`src/rtl/dds_cfg_arbiter.sv`:
```
// Round-robin arbiter that serialises register-write bursts from NREQ requesters
// onto the DDS configuration bus and issues a sync pulse after committing bursts.
module dds_cfg_arbiter #(
    parameter int NREQ     = 2,
    parameter int SYNC_LEN = 2,
    parameter int IW       = (NREQ > 2) ? $clog2(NREQ) : 1
) (
    input  logic                 clk,
    input  logic                 resetn,
    input  logic [NREQ-1:0]      req_valid,
    input  logic [NREQ*9-1:0]    req_addr,
    input  logic [NREQ*24-1:0]   req_data,
    input  logic [NREQ-1:0]      req_last,
    output logic [NREQ-1:0]      req_ready,
    output logic [8:0]           cfg_addr,
    output logic [23:0]          cfg_data,
    output logic                 cfg_wr_en,
    output logic                 cfg_sync,
    output logic                 busy,
    output logic [IW-1:0]        grant_id,
    output logic [7:0]           bad_addr_cnt
);

    localparam int SCW = (SYNC_LEN > 2) ? $clog2(SYNC_LEN) : 1;
    localparam logic [8:0] INSTR_ADDR = 9'h1FF;
    localparam logic [8:0] MAP_TOP    = 9'h11F;

    typedef enum logic [1:0] {
        ST_IDLE,
        ST_BURST,
        ST_SYNC
    } state_t;

    state_t          state_reg, state_next;
    logic [IW-1:0]   owner_reg;
    logic [IW-1:0]   last_owner_reg;
    logic            commit_reg;
    logic [SCW-1:0]  sync_cnt_reg, sync_cnt_next;
    logic [8:0]      cfg_addr_reg;
    logic [23:0]     cfg_data_reg;
    logic            cfg_wr_en_reg;
    logic            cfg_sync_reg;
    logic [7:0]      bad_cnt_reg;

    logic [8:0]      addr_arr [NREQ];
    logic [23:0]     data_arr [NREQ];

    logic [IW-1:0]   pick;
    logic [IW-1:0]   cand;
    logic            found;

    logic            beat_valid;
    logic            beat_last;
    logic [8:0]      beat_addr;
    logic [23:0]     beat_data;
    logic            accept;
    logic            beat_mapped;
    logic            beat_commit;

    for (genvar gi = 0; gi < NREQ; gi++) begin : g_req
        assign addr_arr[gi]  = req_addr[gi*9 +: 9];
        assign data_arr[gi]  = req_data[gi*24 +: 24];
        assign req_ready[gi] = (state_reg == ST_BURST) && (owner_reg == IW'(gi));
    end

    assign beat_valid  = req_valid[owner_reg];
    assign beat_last   = req_last[owner_reg];
    assign beat_addr   = addr_arr[owner_reg];
    assign beat_data   = data_arr[owner_reg];
    assign accept      = (state_reg == ST_BURST) && beat_valid;
    assign beat_mapped = (beat_addr <= MAP_TOP) || (beat_addr == INSTR_ADDR);
    assign beat_commit = accept && (beat_addr == INSTR_ADDR);

    // Round-robin search starting one past the previous owner, wrapping at NREQ.
    always_comb begin
        pick  = '0;
        found = 1'b0;
        cand  = last_owner_reg;
        for (int i = 0; i < NREQ; i++) begin
            cand = (cand == IW'(NREQ - 1)) ? '0 : cand + IW'(1);
            if (!found && req_valid[cand]) begin
                found = 1'b1;
                pick  = cand;
            end
        end
    end

    always_comb begin
        state_next    = state_reg;
        sync_cnt_next = sync_cnt_reg;
        case (state_reg)
            ST_IDLE: begin
                if (found) begin
                    state_next = ST_BURST;
                end
            end
            ST_BURST: begin
                sync_cnt_next = '0;
                if (accept && beat_last) begin
                    state_next = (commit_reg || beat_commit) ? ST_SYNC : ST_IDLE;
                end
            end
            ST_SYNC: begin
                if (sync_cnt_reg == SCW'(SYNC_LEN - 1)) begin
                    state_next = ST_IDLE;
                end else begin
                    sync_cnt_next = sync_cnt_reg + SCW'(1);
                end
            end
            default: state_next = ST_IDLE;
        endcase
    end

    always_ff @(posedge clk or negedge resetn) begin
        if (!resetn) begin
            state_reg      <= ST_IDLE;
            owner_reg      <= '0;
            last_owner_reg <= IW'(NREQ - 1);
            commit_reg     <= 1'b0;
            sync_cnt_reg   <= '0;
            cfg_addr_reg   <= '0;
            cfg_data_reg   <= '0;
            cfg_wr_en_reg  <= 1'b0;
            cfg_sync_reg   <= 1'b0;
            bad_cnt_reg    <= '0;
        end else begin
            state_reg     <= state_next;
            sync_cnt_reg  <= sync_cnt_next;
            cfg_wr_en_reg <= 1'b0;
            // The sync register lags the SYNC state by one cycle so it always
            // rises after the final write strobe of the committing burst.
            cfg_sync_reg  <= (state_reg == ST_SYNC);

            if (state_reg == ST_IDLE && found) begin
                owner_reg      <= pick;
                last_owner_reg <= pick;
                commit_reg     <= 1'b0;
            end else if (beat_commit) begin
                commit_reg <= 1'b1;
            end

            if (accept) begin
                if (beat_mapped) begin
                    cfg_addr_reg  <= beat_addr;
                    cfg_data_reg  <= beat_data;
                    cfg_wr_en_reg <= 1'b1;
                end else if (bad_cnt_reg != 8'hFF) begin
                    bad_cnt_reg <= bad_cnt_reg + 8'd1;
                end
            end
        end
    end

    assign cfg_addr     = cfg_addr_reg;
    assign cfg_data     = cfg_data_reg;
    assign cfg_wr_en    = cfg_wr_en_reg;
    assign cfg_sync     = cfg_sync_reg;
    assign busy         = (state_reg != ST_IDLE);
    assign grant_id     = owner_reg;
    assign bad_addr_cnt = bad_cnt_reg;

endmodule

```
`config.mk`:
```
export PLATFORM = ihp-sg13g2
export DESIGN_NAME = dds_cfg_arbiter
export DESIGN_NICKNAME = d
export VERILOG_FILES = /design/src/rtl/dds_cfg_arbiter.sv
export SDC_FILE = /design/constraint.sdc
export NUM_CORES = 1
export LEC_CHECK = 0
export ABC_AREA = 0
export BUFFER_PORTS_ARGS = -buffer_cell sg13g2_buf_2
export CAP_MARGIN = 20
export CORE_MARGIN = 20
export CORE_UTILIZATION = 40
export DETAILED_ROUTE_END_ITERATION = 7
export MAX_ROUTING_LAYER = Metal4
export PLACE_DENSITY = 0.68
export SLEW_MARGIN = 20
export SYNTH_ARGS = -nofsm -noshare
export SYNTH_HDL_FRONTEND = slang
export SYNTH_SLANG_ARGS = --single-unit
```
`constraint.sdc`:
```
create_clock -name clk -period 1.6 [get_ports clk]
set_input_delay 0.16 -clock clk [delete_from_list [all_inputs] [get_ports clk]]
set_output_delay 0.16 -clock clk [all_outputs]
set_load 0.02 [all_outputs]
```
# Word level (Yosys, flattened, before mapping)
# Index checks and enable logic that the tools add are counted.
# classes
n_addsub,4
order_cmp,5
eq_ne,7
muxes,31
bitwise,3
n_reduce_logical,17
# op_table
operator,count
2-to-1 mux 24 bit,3
2-to-1 mux 9 bit,3
2-to-1 mux 1 bit,19
"equality test 9 bit, second input constant",1
"less-or-equal comparator 9 bit, second input constant",1
"adder 8 x 1 -> 8 bit, second input constant",1
2-to-1 mux 2 bit,4
"inequality test 8 bit, second input constant",1
logical AND 1 bit,7
"< comparator 1 x 2 -> 1 bit, second input constant",3
case mux 2 bit (3 select lines),1
AND reduction 3 bit,2
nonzero test 2 bit,3
"inequality test 2 bit, second input constant",2
"adder 1 bit, second input constant",3
"equality test 2 x 1 -> 1 bit, second input constant",1
"equality test 2 bit, second input constant",1
"greater-or-equal comparator 2 bit, second input constant",1
zero test 2 bit,1
logical OR 1 bit,2
"inequality test 2 x 1 -> 1 bit, second input constant",1
NOT 1 bit,2
NOT 1 -> 2 bit,1
case mux 1 bit (2 select lines),1
2 further kinds,2
# word_totals
ff_bits,49
output_inout_bits,47

# Depth between registers and ports, before layout
# Gate-level depths: netlist (run 1).
# depth
ltp_word,10
ltp_mapped,10

# Least setup slack after synthesis (run 1)
# Ideal clock, no wire load.
# synth_timing
path_kind,register -> register
startpoint,"register owner_reg, in the netlist grant_id"
endpoint,"register cfg_addr_reg[0], in the netlist cfg_addr[0]"
setup_time_ps,119
t_arrival_ps,1303
required_ps,1481
slack_ps,178
stages_incl_launch_ff,10
period_less_slack_ps,1422
path_cell_list,dfrbpq_1 > buf_16 > mux2_2 > or3_2 > o21ai_1 > buf_4 > o21ai_1 > buf_8 > buf_16 > mux2_1
# synth_via
elab_chain_cells,7
word_cells_on_any_way,11
# synth_lines
element,line_no,text
from (decl),35,logic [IW-1:0] owner_reg;
from (signal assigned),135,owner_reg <= pick;
NOT 1 -> 2 bit (not written as such),68,assign beat_addr = addr_arr[owner_reg];
2-to-1 mux 9 bit (not written as such) (3 in series),68,
less-or-equal comparator 9 bit / equality test 9 bit (equally long branches),71,assign beat_mapped = (beat_addr <= MAP_TOP) || (beat_addr == INSTR_ADDR);
logical OR 1 bit,71,
AND reduction 2 bit (no source line),--,
to (signal assigned),144,cfg_addr_reg <= beat_addr;
to (decl),39,logic [8:0] cfg_addr_reg;
# Several ways; a longest one is shown, not always the timed one. The select of a mux whose other input is x is not followed.
# A chain may end at the register's enable or synchronous reset.

# Worst setup path after layout (run 1)
# layout_timing
startpoint,"register owner_reg, in the netlist grant_id"
endpoint,"register cfg_data_reg[20], in the netlist cfg_data[20]"
# layout_via
elab_chain_cells,7
word_cells_on_any_way,14
# layout_lines
element,line_no,text
NOT 1 -> 2 bit (not written as such),"68, 69",
2-to-1 mux 9 bit (not written as such) (3 in series),68,
less-or-equal comparator 9 bit / equality test 9 bit (equally long branches),71,
logical OR 1 bit,71,
AND reduction 2 bit (no source line),--,
to (signal assigned),145,cfg_data_reg <= beat_data;
to (decl),40,logic [23:0] cfg_data_reg;
# Several ways; a longest one is shown, not always the timed one. The select of a mux whose other input is x is not followed.

==> flow_results.org, run 1 <==
** Run status
- The run finished with clean final reports.

** GRT
- Entering global routing, the biggest net connects 9 pins.
- Initial antenna violation count :: 0
- Number of global-route vias before repair :: between 2000 and 2500
- Overall global routing resource usage :: 8.75%
- First-pass GRT wire length :: between 10000 and 15000 um
- Global routing finished with a remaining overflow of 0.

** Floorplan
- Pin placement for this block handled around 120 I/O pins.
- For this configuration, the core starts out at a cell density of about 42%.
- Width of the die :: ~150 um
- Inserted tap cell count :: 0
- The floorplan step set the die height to around 150 um.
- Die ar. :: between 0.02 and 0.025 mm^2
- Site row count :: 27
- The floorplan step defined a core boundary enclosing 0.0109 mm^2.

** Clock tree
- The H-tree generated during clock tree synthesis spans 3 levels.
- Hold bufs inserted after CTS :: 0
- Number of clock sinks :: 49
- The number of clock buffers added by TritonCTS is 9.
- Clk Latency, worst-skew pair :: around 0.24 ns
- Clock transition at the registers of the reported paths :: around 0.050 ns
- Counting along the longest clock path gives a buffer depth of 2.
- TritonCTS built the clock tree.
- Root Buffer :: sg13g2_buf_4

** Run
- Count of maximum capacitance violations :: 0

** Placed design
- In this run, placement finished with an instance count of between 300 and 400.
- HPWL reported at the end of detailed placement :: approximately 8400 um
- Routability cong. :: 0.725
- PortBufs :: approximately 120

** Power
- VDD IR-drop max :: 8530 uV
- Power density cells :: 887 mW/mm^2
- Static power due to leakage :: ~360 nW

** Worst hold path
- The worst hold path belongs to the class primary input to register.
- In this run the most critical hold path is launched from req_valid[0].

** Synthesis
- Number of synthesized register bits :: 49
- Unique cell type count in the Yosys netlist :: 26
- Gate Count Post-Synth :: 198
- Among all flip-flop cells after synthesis, the most frequent one is sg13g2_dfrbpq_1.
- Summing every instance area after synthesis gives roughly 0.0046 mm^2.
- Average cell area after synthesis :: around 23 um^2
- Syn_nets :: 270
- The share of the Yosys chip area taken by registers is 51.8%.
- For this run, the number of Yosys warnings is 1.

** Worst setup path
- The worst setup path is of the register to register kind.
- Tracing the worst setup path back leads to its startpoint at grant_id$_DFFE_PN0P_.
- At the worst endpoint, the required time is approximately 1.7 ns.
- Of all nets on the critical path, the largest fanout is 8.
- The worst setup path is launched from a register.
- Source of the worst register-to-register timing path :: grant_id$_DFFE_PN0P_
- The worst setup path is captured at a register.
- Data arrives at the worst endpoint at 1.55 ns.

** Detailed routing
- For this run, design rule violations remaining after detail routing come to 0.
- DRC violation total after the first TritonRoute iteration :: 53
- Vias per cell :: roughly 5.4
- Vias :: around 1900
- The detailed router used layers up to and including Metal4.
- The detailed router put a total of approximately 5700 um of wire on Metal2.
- The first detailed-routing pass took 4 iterations.
- The detail route stage leaves a number of antenna-violating nets equal to 0.
- In the detailed route, the total length drawn on Metal4 is roughly 33 um.
- WL per Instance :: 29.3 um
- Total length of routed Metal3 wires :: 4300 um
- Detailed-route wire length :: 10100 um

** Layout
- Number of diodes :: 0
- Layout Utilization :: between 50% and 60%
- Final instance count without filler cells :: between 300 and 400
- Layout Nets :: between 400 and 500
- Cells with a size suffix above 1 make up 45.1% of the layout.
- The register with the most flip-flops in the layout has 24 of them.
- From synthesis to final layout, the design area changed by 24.4%.

** STA
- The worst pin sits at a relative slew slack of 88.0%.
- In the final timing run, aggregate negative setup slack is 0 ns.
- For this run, the top clock speed supported by timing is approximately 700 MHz.
- On the final layout, the worst clock skew is 0.00632 ns.
- Setup repair after global routing left no endpoint under its margin.
- Final setup fails :: 0
- The final max-slew violation count came to 0.
- Post-route worst hold slack :: 0.114 ns
- The max-fanout violation count came to 0.
- For the pin with the worst max-slew slack, the measured transition is 0.301 ns.
- For the finished layout, the period the worst path requires is approximately 1.4 ns.
- The hold violation count in the final report is 0.
- Share of the cycle needed by the critical path after routing :: between 80% and 90%
## through the flow
stage	setup slack [ns]	power, mW	instance area (um^2)
2_1_floorplan	0.178	4.18	4640
3_3_place_gp	0.143	4.63	5580
3_5_place_dp	0.0278	4.67	5580
4_1_cts	0.0113	5.16	5750
5_1_grt	0.0610	5.38	5770
6_report	0.171	5.12	5770
## where the power goes
part           switching, mW  internal [mW]
registers              0.211           2.38
clock network          0.273          0.220
logic                  0.919           1.11
total                   1.40           3.71
## final timing paths
kind	endpoint	slack, ns	depth (start not counted)
max	cfg_data[20]$_DFFE_PN0P_	0.17	9
min	last_owner_reg$_DFFE_PN1P_	0.11	3
max reg2reg	cfg_data[20]$_DFFE_PN0P_	0.17	9
min reg2reg	bad_addr_cnt[3]$_DFFE_PN0P_	0.29	1
max in group asynchronous	bad_addr_cnt[3]$_DFFE_PN0P_	0.96	3
min in group asynchronous	cfg_data[12]$_DFFE_PN0P_	0.17	1
## Yosys cell counts, types with 4 or more instances
master	count	area [um^2]
sg13g2_dfrbpq_1	49	2400
sg13g2_mux2_1	49	889
sg13g2_mux2_2	19	379
sg13g2_a21oi_1	8	72.6
sg13g2_nand2_1	7	50.8
sg13g2_nor2b_1	7	63.5
sg13g2_nor3_1	7	63.5
sg13g2_inv_1	6	32.7
sg13g2_o21ai_1	6	54.4
sg13g2_buf_16	5	227
sg13g2_nor2_1	5	36.3
sg13g2_xor2_1	4	58.1
## logic make-up (layout without fill, tap and decap cells)
group	Yosys count	count (layout)	share of synthesized area [%]
AOI/OAI and AO/OA	16	16	3.25
xor gates and xnor gates	4	4	1.25
buffers and inverters	17	163	7.67
DFF	49	49	51.8
muxes	68	68	27.3
and+or+nand+nor	44	44	8.72
## what timing repair did
item                                    4_1_cts  5_1_grt
gates resized for setup                       0        2
setup buffers                                 0        2
endpoints found under the hold margin         0        0
endpoints found under the setup margin        0       20
## cells in the final DEF (no fill, tap or decap), types with 3 or more instances in the layout
cell type	n
sg13g2_nor2b_1	7
sg13g2_and2_1	3
sg13g2_buf_4	10
sg13g2_inv_1	13
sg13g2_buf_1	16
sg13g2_nand4_1	3
sg13g2_mux2_2	19
sg13g2_buf_2	122
sg13g2_nand2b_1	3
sg13g2_dfrbpq_1	48
sg13g2_nor2_1	5
sg13g2_mux2_1	49
sg13g2_a21oi_1	8
sg13g2_nor3_1	7
sg13g2_xor2_1	4
sg13g2_nand2_1	7
sg13g2_o21ai_1	6
## layout make-up
class                      instances  area [um^2]
multi-input combinational        132         1880
fill                             594         5150
inverter                           6         32.7
clock inverter                     7         38.1
sequential                        49         2400
clock buffer                       9          131
timing repair buffer             141         1280
## critical path: stages (launching register included)
cell	delay, ns
sg13g2_dfrbpq_2	0.24
sg13g2_buf_1	0.12
sg13g2_and4_1	0.14
sg13g2_a22oi_1	0.10
sg13g2_o21ai_1	0.17
sg13g2_o21ai_1	0.12
sg13g2_buf_2	0.10
sg13g2_buf_8	0.09
sg13g2_buf_4	0.10
sg13g2_mux2_1	0.13
## layer usage
metal	global-route usage, %	up-vias
Metal2	16.8	832
Metal1	-	1023
Metal4	0	0
Metal5	-	-
Metal3	9.26	12
(Power assumes the default switching activity.)
==> run 2: changes to the inputs <==
- BUFFER_PORTS_ARGS: -buffer_cell sg13g2_buf_2 -> -buffer_cell sg13g2_buf_4
==> flow_results.org, run 2 (synthesized netlist as in run 1, its figures left out) <==
** Run status
- The run finished with clean final reports.

** Clock tree
- Clock transition at the registers of the reported paths :: ~0.050 ns
- # H-tree levels :: 3
- Post-CTS timing repair inserted 0 buffers for setup.
- TritonCTS built the clock tree.
- Number of clock sinks :: 49
- Clk Latency, worst-skew pair :: 0.23 ns
- The cell sitting at the root of the clock tree is a sg13g2_buf_4.
- Number of buffers added by the clock tree synthesis step :: 9
- Post-CTS repair changed the size of 0 cells.
- Buffers from clock root to sink, at most :: 2
- After clock tree synthesis, the flow added hold-fix buffers numbering 0.

** STA
- At the pin with the least slew margin, the transition time is around 0.32 ns.
- Counting I/O delays and the setup requirement, the final critical path takes around 1.4 ns.
- Maximum clock frequency :: roughly 690 MHz
- The hold violation count in the final report came to 0.
- RSZ-0062 raised after global routing :: no
- Number of max-fanout violations in the final report :: 0
- The clock arrives with about 0.0030 ns of skew.
- Headroom to the max-slew limit came out at slightly below 90%.
- The final max-slew violation count came to 0.
- In the finished design, the share of the clock period the worst path needs comes to 90.2%.
- In the final timing run, aggregate negative setup slack is 0 ns.
- Final setup fails :: 0

** Layout
- Top library cells by usage in the layout, fill and taps aside :: sg13g2_buf_4 (127), sg13g2_mux2_1 (49), sg13g2_dfrbpq_1 (48), sg13g2_mux2_2 (19), sg13g2_buf_1 (18)
- Leading cell type in the layout, fill and taps excluded :: sg13g2_buf_4
- Relative area change from synthesis to final layout :: 37.8%
- Layout Nets :: 413
- Number of diodes :: 0
- Share of final-layout standard cells stronger than drive strength 1 :: roughly 45%
- Cells fill 58.5% of the core in the end.
- The register with the most flip-flops in the layout has 24 of them.
- The finished layout holds about 350 standard cells, fillers aside.

** Detailed routing
- For this block, the routed nets add up to a little over 10000 um of wire.
- WL per Instance :: between 20 and 30 um
- Vias :: roughly 1800
- After detailed routing, the number of remaining DRC violations is 0.
- Dividing the detail-routed via count by the number of cells gives about 5.3.
- Drt first pass iters :: 4
- DRC violation total after the first TritonRoute iteration :: 51
- Antenna viol nets, final :: 0

** Placed design
- Summed over all nets, the half-perimeter wirelength after detailed placement is ~8700 um.
- Routability-driven placement finished with a final weighted congestion of between 0.7 and 0.8.
- In this run the tool buffered the top-level ports with 118 buffer cells.
- Cell count after placement :: 330

** GRT
- Number of global-route vias before repair :: between 2000 and 2500
- Entering global routing, the biggest net connects 9 pins.
- First-pass GRT wire length :: roughly 15000 um
- Global routing used 8.78% of the available tracks across all layers.
- The initial antenna violation count was 0.
- GR Overflow Total :: 0

** Worst setup path
- Data on the critical path arrives at its endpoint at 1.56 ns.
- STA classifies the critical path startpoint as a register.
- Worst reg-to-reg setup slack :: 0.16 ns
- Number of cells on the worst reg-to-reg path :: 8
- Crit path capture type :: register
- Worst Setup SP :: grant_id$_DFFE_PN0P_
- The most numerous cell type found on the critical path is sg13g2_buf_2.
- Critical path required time :: about 1.7 ns
- Capturing point of the worst reg2reg path :: cfg_addr[4]$_DFFE_PN0P_
- In this run the worst setup path terminates at cfg_addr[4]$_DFFE_PN0P_.
- Biggest cell delay along the critical path :: around 0.22 ns
- Source of the worst register-to-register timing path :: grant_id$_DFFE_PN0P_
- Cell at the slowest stage of the critical path :: sg13g2_dfrbpq_2
- Type of the worst setup path :: register to register
- Walking the worst path, the cells encountered are buf_2, and4_1, a22oi_1, o21ai_1, o21ai_1, buf_2, buf_2, mux2_1.
- Worst-path maximum fanout :: 8

** Worst hold path
- The min-delay analysis places its worst path in the category primary input to async pin.

** Power
- Static power due to leakage :: roughly 340 nW
- IR analysis of the VDD net gives a maximum drop of between 8000 and 9000 uV.
- Power density cells :: 837 mW/mm^2

** Floorplan
- Die ar. :: roughly 0.022 mm^2
- For this floorplan the total number of well-tap instances is 0.
- The die is between 100 and 150 um wide.
- During I/O placement, the number of pins put on the boundary was 119.
- The die is roughly 150 um tall.
- Once the floorplan was initialized, standard cells occupied between 40 and 50% of the core.
- Site row count :: 27
- Area inside the core boundary :: 0.0109 mm^2

** Run
- Count of maximum capacitance violations :: 0
run 2: cell count changes in the layout (fill, tap and decap cells not counted), sizes merged:
cell,previous run,this run
buf,150,152
run 2: how the worst min path moves through the flow:
stage / to / slack (ns) / cells after the start
global route: cfg_data[12]$_DFFE_PN0P_ / 0.11 / 1
CTS: cfg_data[12]$_DFFE_PN0P_ / 0.12 / 1
global placement: bad_addr_cnt[3]$_DFFE_PN0P_ / 0.28 / 1
detailed placement: bad_addr_cnt[3]$_DFFE_PN0P_ / 0.29 / 1
finish: cfg_data[12]$_DFFE_PN0P_ / 0.13 / 1
floorplan: bad_addr_cnt[0]$_DFFE_PN0P_ / 0.26 / 0
run 2: area by class of cell:
type / count / area, um^2
flip-flops and latches: 49 / 2400
clock inverters: 7 / 38.1
inverters: 6 / 32.7
repair buffers: 143 / 1910
fillers: 579 / 4530
clock buffers: 9 / 131
multi-input cells: 132 / 1880
run 2: through the flow:
step / total power [mW] / hold WS, ns / setup slack (ns) / instance area (um^2)
finish: 5.35 / 0.131 / 0.158 / 6390
floorplan: 4.18 / 0.257 / 0.178 / 4640
detailed placement: 4.92 / 0.291 / 0.0955 / 6220
CTS: 5.42 / 0.119 / 0.0719 / 6390
global route: 5.61 / 0.109 / 0.0407 / 6390
global placement: 4.89 / 0.282 / 0.156 / 6220
run 2: per-layer routing:
metal	share of wire [%]	global-route usage [%]	wire length, um
Metal3	43	9.76	4410
Metal2	57	16.3	5760
Metal5	0	-	0
Metal4	0.19	0	19
run 2: where the power goes:
group / internal [mW] / switching, mW / total [mW]
sequential: 2.38 / 0.227 / 2.61
clock: 0.220 / 0.268 / 0.489
combinational: 1.33 / 0.921 / 2.25
total: 3.93 / 1.42 / 5.35
run 2: worst max-delay path, delay by kind of cell, from the launching register on:
family                 cells  cell delay, ns
buffers and inverters      3            0.46
AO/OA/AOI/OAI              3            0.38
flip-flops                 1            0.22
multiplexers               1            0.18
AND/OR/NAND/NOR            1            0.09
==> run 3: changes to the inputs <==
- CELL_PAD_IN_SITES_DETAIL_PLACEMENT: unset -> 1
- CELL_PAD_IN_SITES_GLOBAL_PLACEMENT: unset -> 1
- PLACE_DENSITY: 0.68 -> unset
- PLACE_DENSITY_LB_ADDON: unset -> 0.1
==> flow_results.org, run 3 (synthesized netlist as in run 1, its figures left out) <==
** Run status
- The run finished with clean final reports.

** Clock tree
- TritonCTS clock tree :: done
- # H-tree levels :: 3
- The root buffer cell chosen for the clock tree is sg13g2_buf_4.
- The later pin in the worst-skew pair is clocked with a latency of around 0.23 ns.
- Clock-pin slew was measured on the worst setup and hold paths at about 0.05 ns.
- Clock tree synthesis inserted a total of 9 buffers.
- In this run the deepest clock path goes through 2 buffers.
- After clock tree synthesis, the flow added hold-fix buffers numbering 0.
- Number of clock sinks :: around 50

** Layout
- Design area :: about 0.0064 mm^2
- After the last flow step, the layout net total stands at approximately 410.
- The register with the most flip-flops in the layout has 24 of them.
- Top library cells by usage in the layout, fill and taps aside :: sg13g2_buf_4 (128), sg13g2_mux2_1 (49), sg13g2_dfrbpq_1 (48), sg13g2_mux2_2 (19), sg13g2_buf_1 (16)
- Relative area change from synthesis to final layout :: 37.6%
- Layout Utilization :: a little under 60%
- The library cell used most frequently in the layout, excluding fill and tap cells, is sg13g2_buf_4.
- Count of filler cells inserted in the layout :: between 600 and 700
- Final instance count without filler cells :: about 340
- Share of final-layout standard cells stronger than drive strength 1 :: 44.7%
- 0 antenna diodes ended up in the layout.

** Detailed routing
- Vias per cell :: about 5.3
- Vias :: 1827
- For this run, the detailed router's first-pass iteration total came to 5.
- WL per Instance :: just over 30 um
- DRC violation total after the first TritonRoute iteration :: 62
- For this run, design rule violations remaining after detail routing come to 0.
- Detailed-route wire length :: 10400 um
- In this run the remaining antenna-violating nets after routing total 0.

** Power
- After layout, the design draws a total of around 5.4 mW.
- The analysis attributes to cell leakage a power of roughly 310 nW.
- VDD IR-drop max :: 11100 uV
- Power density cells :: between 800 and 900 mW/mm^2

** Worst setup path
- Type of the worst setup path :: register to register
- STA classifies the critical path endpoint as a register.
- Number of cells on the worst reg-to-reg path :: 8
- In this run the worst path has a maximum fanout of 8.
- Source of the worst register-to-register timing path :: grant_id$_DFFE_PN0P_
- Critical path required time :: 1.72 ns
- Worst Setup SP :: grant_id$_DFFE_PN0P_
- STA classifies the critical path startpoint as a register.
- Across all register-to-register paths, the minimum setup slack is slightly below 0.2 ns.
- STA puts the critical path data arrival time at around 1.5 ns.
- The worst register-to-register path ends at cfg_data[22]$_DFFE_PN0P_.

** GRT
- Pin count of the biggest net entering global routing :: 9
- First-pass GRT wire length :: around 16000 um
- The via count of the first global-routing pass came to approximately 2100.
- GR Overflow Total :: 0
- The initial antenna violation count was 0.
- Global routing consumed, over all layers together, under 10% of the routing resources.

** STA
- RSZ-0062 raised after global routing :: no
- Total negative setup slack :: 0 ns
- Least setup slack across all paths after layout :: around 0.20 ns
- Max Clock Skew :: approximately 0.0038 ns
- Relative max-transition margin :: 87.7%
- The routed design could run at a clock period as short as roughly 1.4 ns.
- In the finished design, the share of the clock period the worst path needs comes to between 80% and 90%.
- The final max-slew violation count is 0.
- Post-route worst hold slack :: 0.121 ns
- Number of max-fanout violations in the final report :: 0
- The hold violation count in the final report was 0.
- Setup violations remaining at the end of the flow were counted as 0.
- Actual slew at the worst max-slew pin :: 0.307 ns
- Maximum clock frequency :: 713 MHz

** Floorplan
- Width of the die :: 148 um
- The floorplan step defined a die boundary enclosing 0.0218 mm^2.
- Die Height :: around 150 um
- In this run the count of I/O pins placed on the die edge is ~120.
- The flow inserted 0 tap cells.
- Once the floorplan was initialized, standard cells occupied between 40% and 50% of the core.
- Site row count :: 27
- Area inside the core boundary :: 0.0109 mm^2

** Placed design
- Pre-CTS setup slack :: 0.124 ns
- Once placement completed, the tool counted placed cells totaling between 300 and 400.
- HPWL reported at the end of detailed placement :: between 8000 and 9000 um
- PortBufs :: ~120
- Routability-driven placement finished with a final weighted congestion of between 0.7 and 0.8.
- In this run the cell area measured after placement is approximately 0.0062 mm^2.

** Run
- Count of maximum capacitance violations :: 0

** Worst hold path
- The tightest min-delay check is of the primary input to async pin type.
-- run 3: cell count changes in the layout (fill, tap and decap cells not counted) --
cell	previous run	this run
sg13g2_buf_2	7	3
sg13g2_buf_1	18	16
sg13g2_buf_4	127	128
sg13g2_buf_8	0	1
-- run 3: cell type report --
type                    count  area (um^2)  share of cell area [%]
repair buffers            139         1890                    29.7
inverters                   6         32.7                   0.512
multi-input cells         132         1880                    29.5
clock buffers               9          131                    2.05
flip-flops and latches     49         2400                    37.7
clock inverters             7         38.1                   0.597
-- run 3: how the worst max path moves through the flow --
stage	depth (start not counted)	endpoint	slack, ns
2_1_floorplan	9	cfg_addr[0]$_DFFE_PN0P_	0.18
3_3_place_gp	8	cfg_data[21]$_DFFE_PN0P_	0.20
3_5_place_dp	8	cfg_data[22]$_DFFE_PN0P_	0.12
4_1_cts	8	cfg_data[22]$_DFFE_PN0P_	0.11
5_1_grt	8	cfg_data[15]$_DFFE_PN0P_	0.06
6_report	8	cfg_data[22]$_DFFE_PN0P_	0.20
-- run 3: where the power goes --
group | internal [mW] | switching, mW
registers | 2.38 | 0.236
clock network | 0.220 | 0.269
logic | 1.34 | 0.914
total | 3.95 | 1.42
-- run 3: metal layers --
layer	track usage, %	wire (um)	share of wire (%)
Metal2	17.1	5810	56
Metal3	10.3	4560	44
Metal4	0	28	0.27
Metal5	-	0	0
-- run 3: worst max-delay path, cell delays in order, from the launching register on --
cell	delay, ns
sg13g2_dfrbpq_2	0.24
sg13g2_buf_1	0.14
sg13g2_and4_1	0.15
sg13g2_a22oi_1	0.09
sg13g2_o21ai_1	0.16
sg13g2_o21ai_1	0.11
sg13g2_buf_8	0.11
sg13g2_buf_2	0.13
sg13g2_mux2_1	0.15
-- run 3: timing repair --
action                                  4_1_cts  5_1_grt
setup buffers                                 0        0
endpoints found under the setup margin        0       12
resized for setup                             0        1
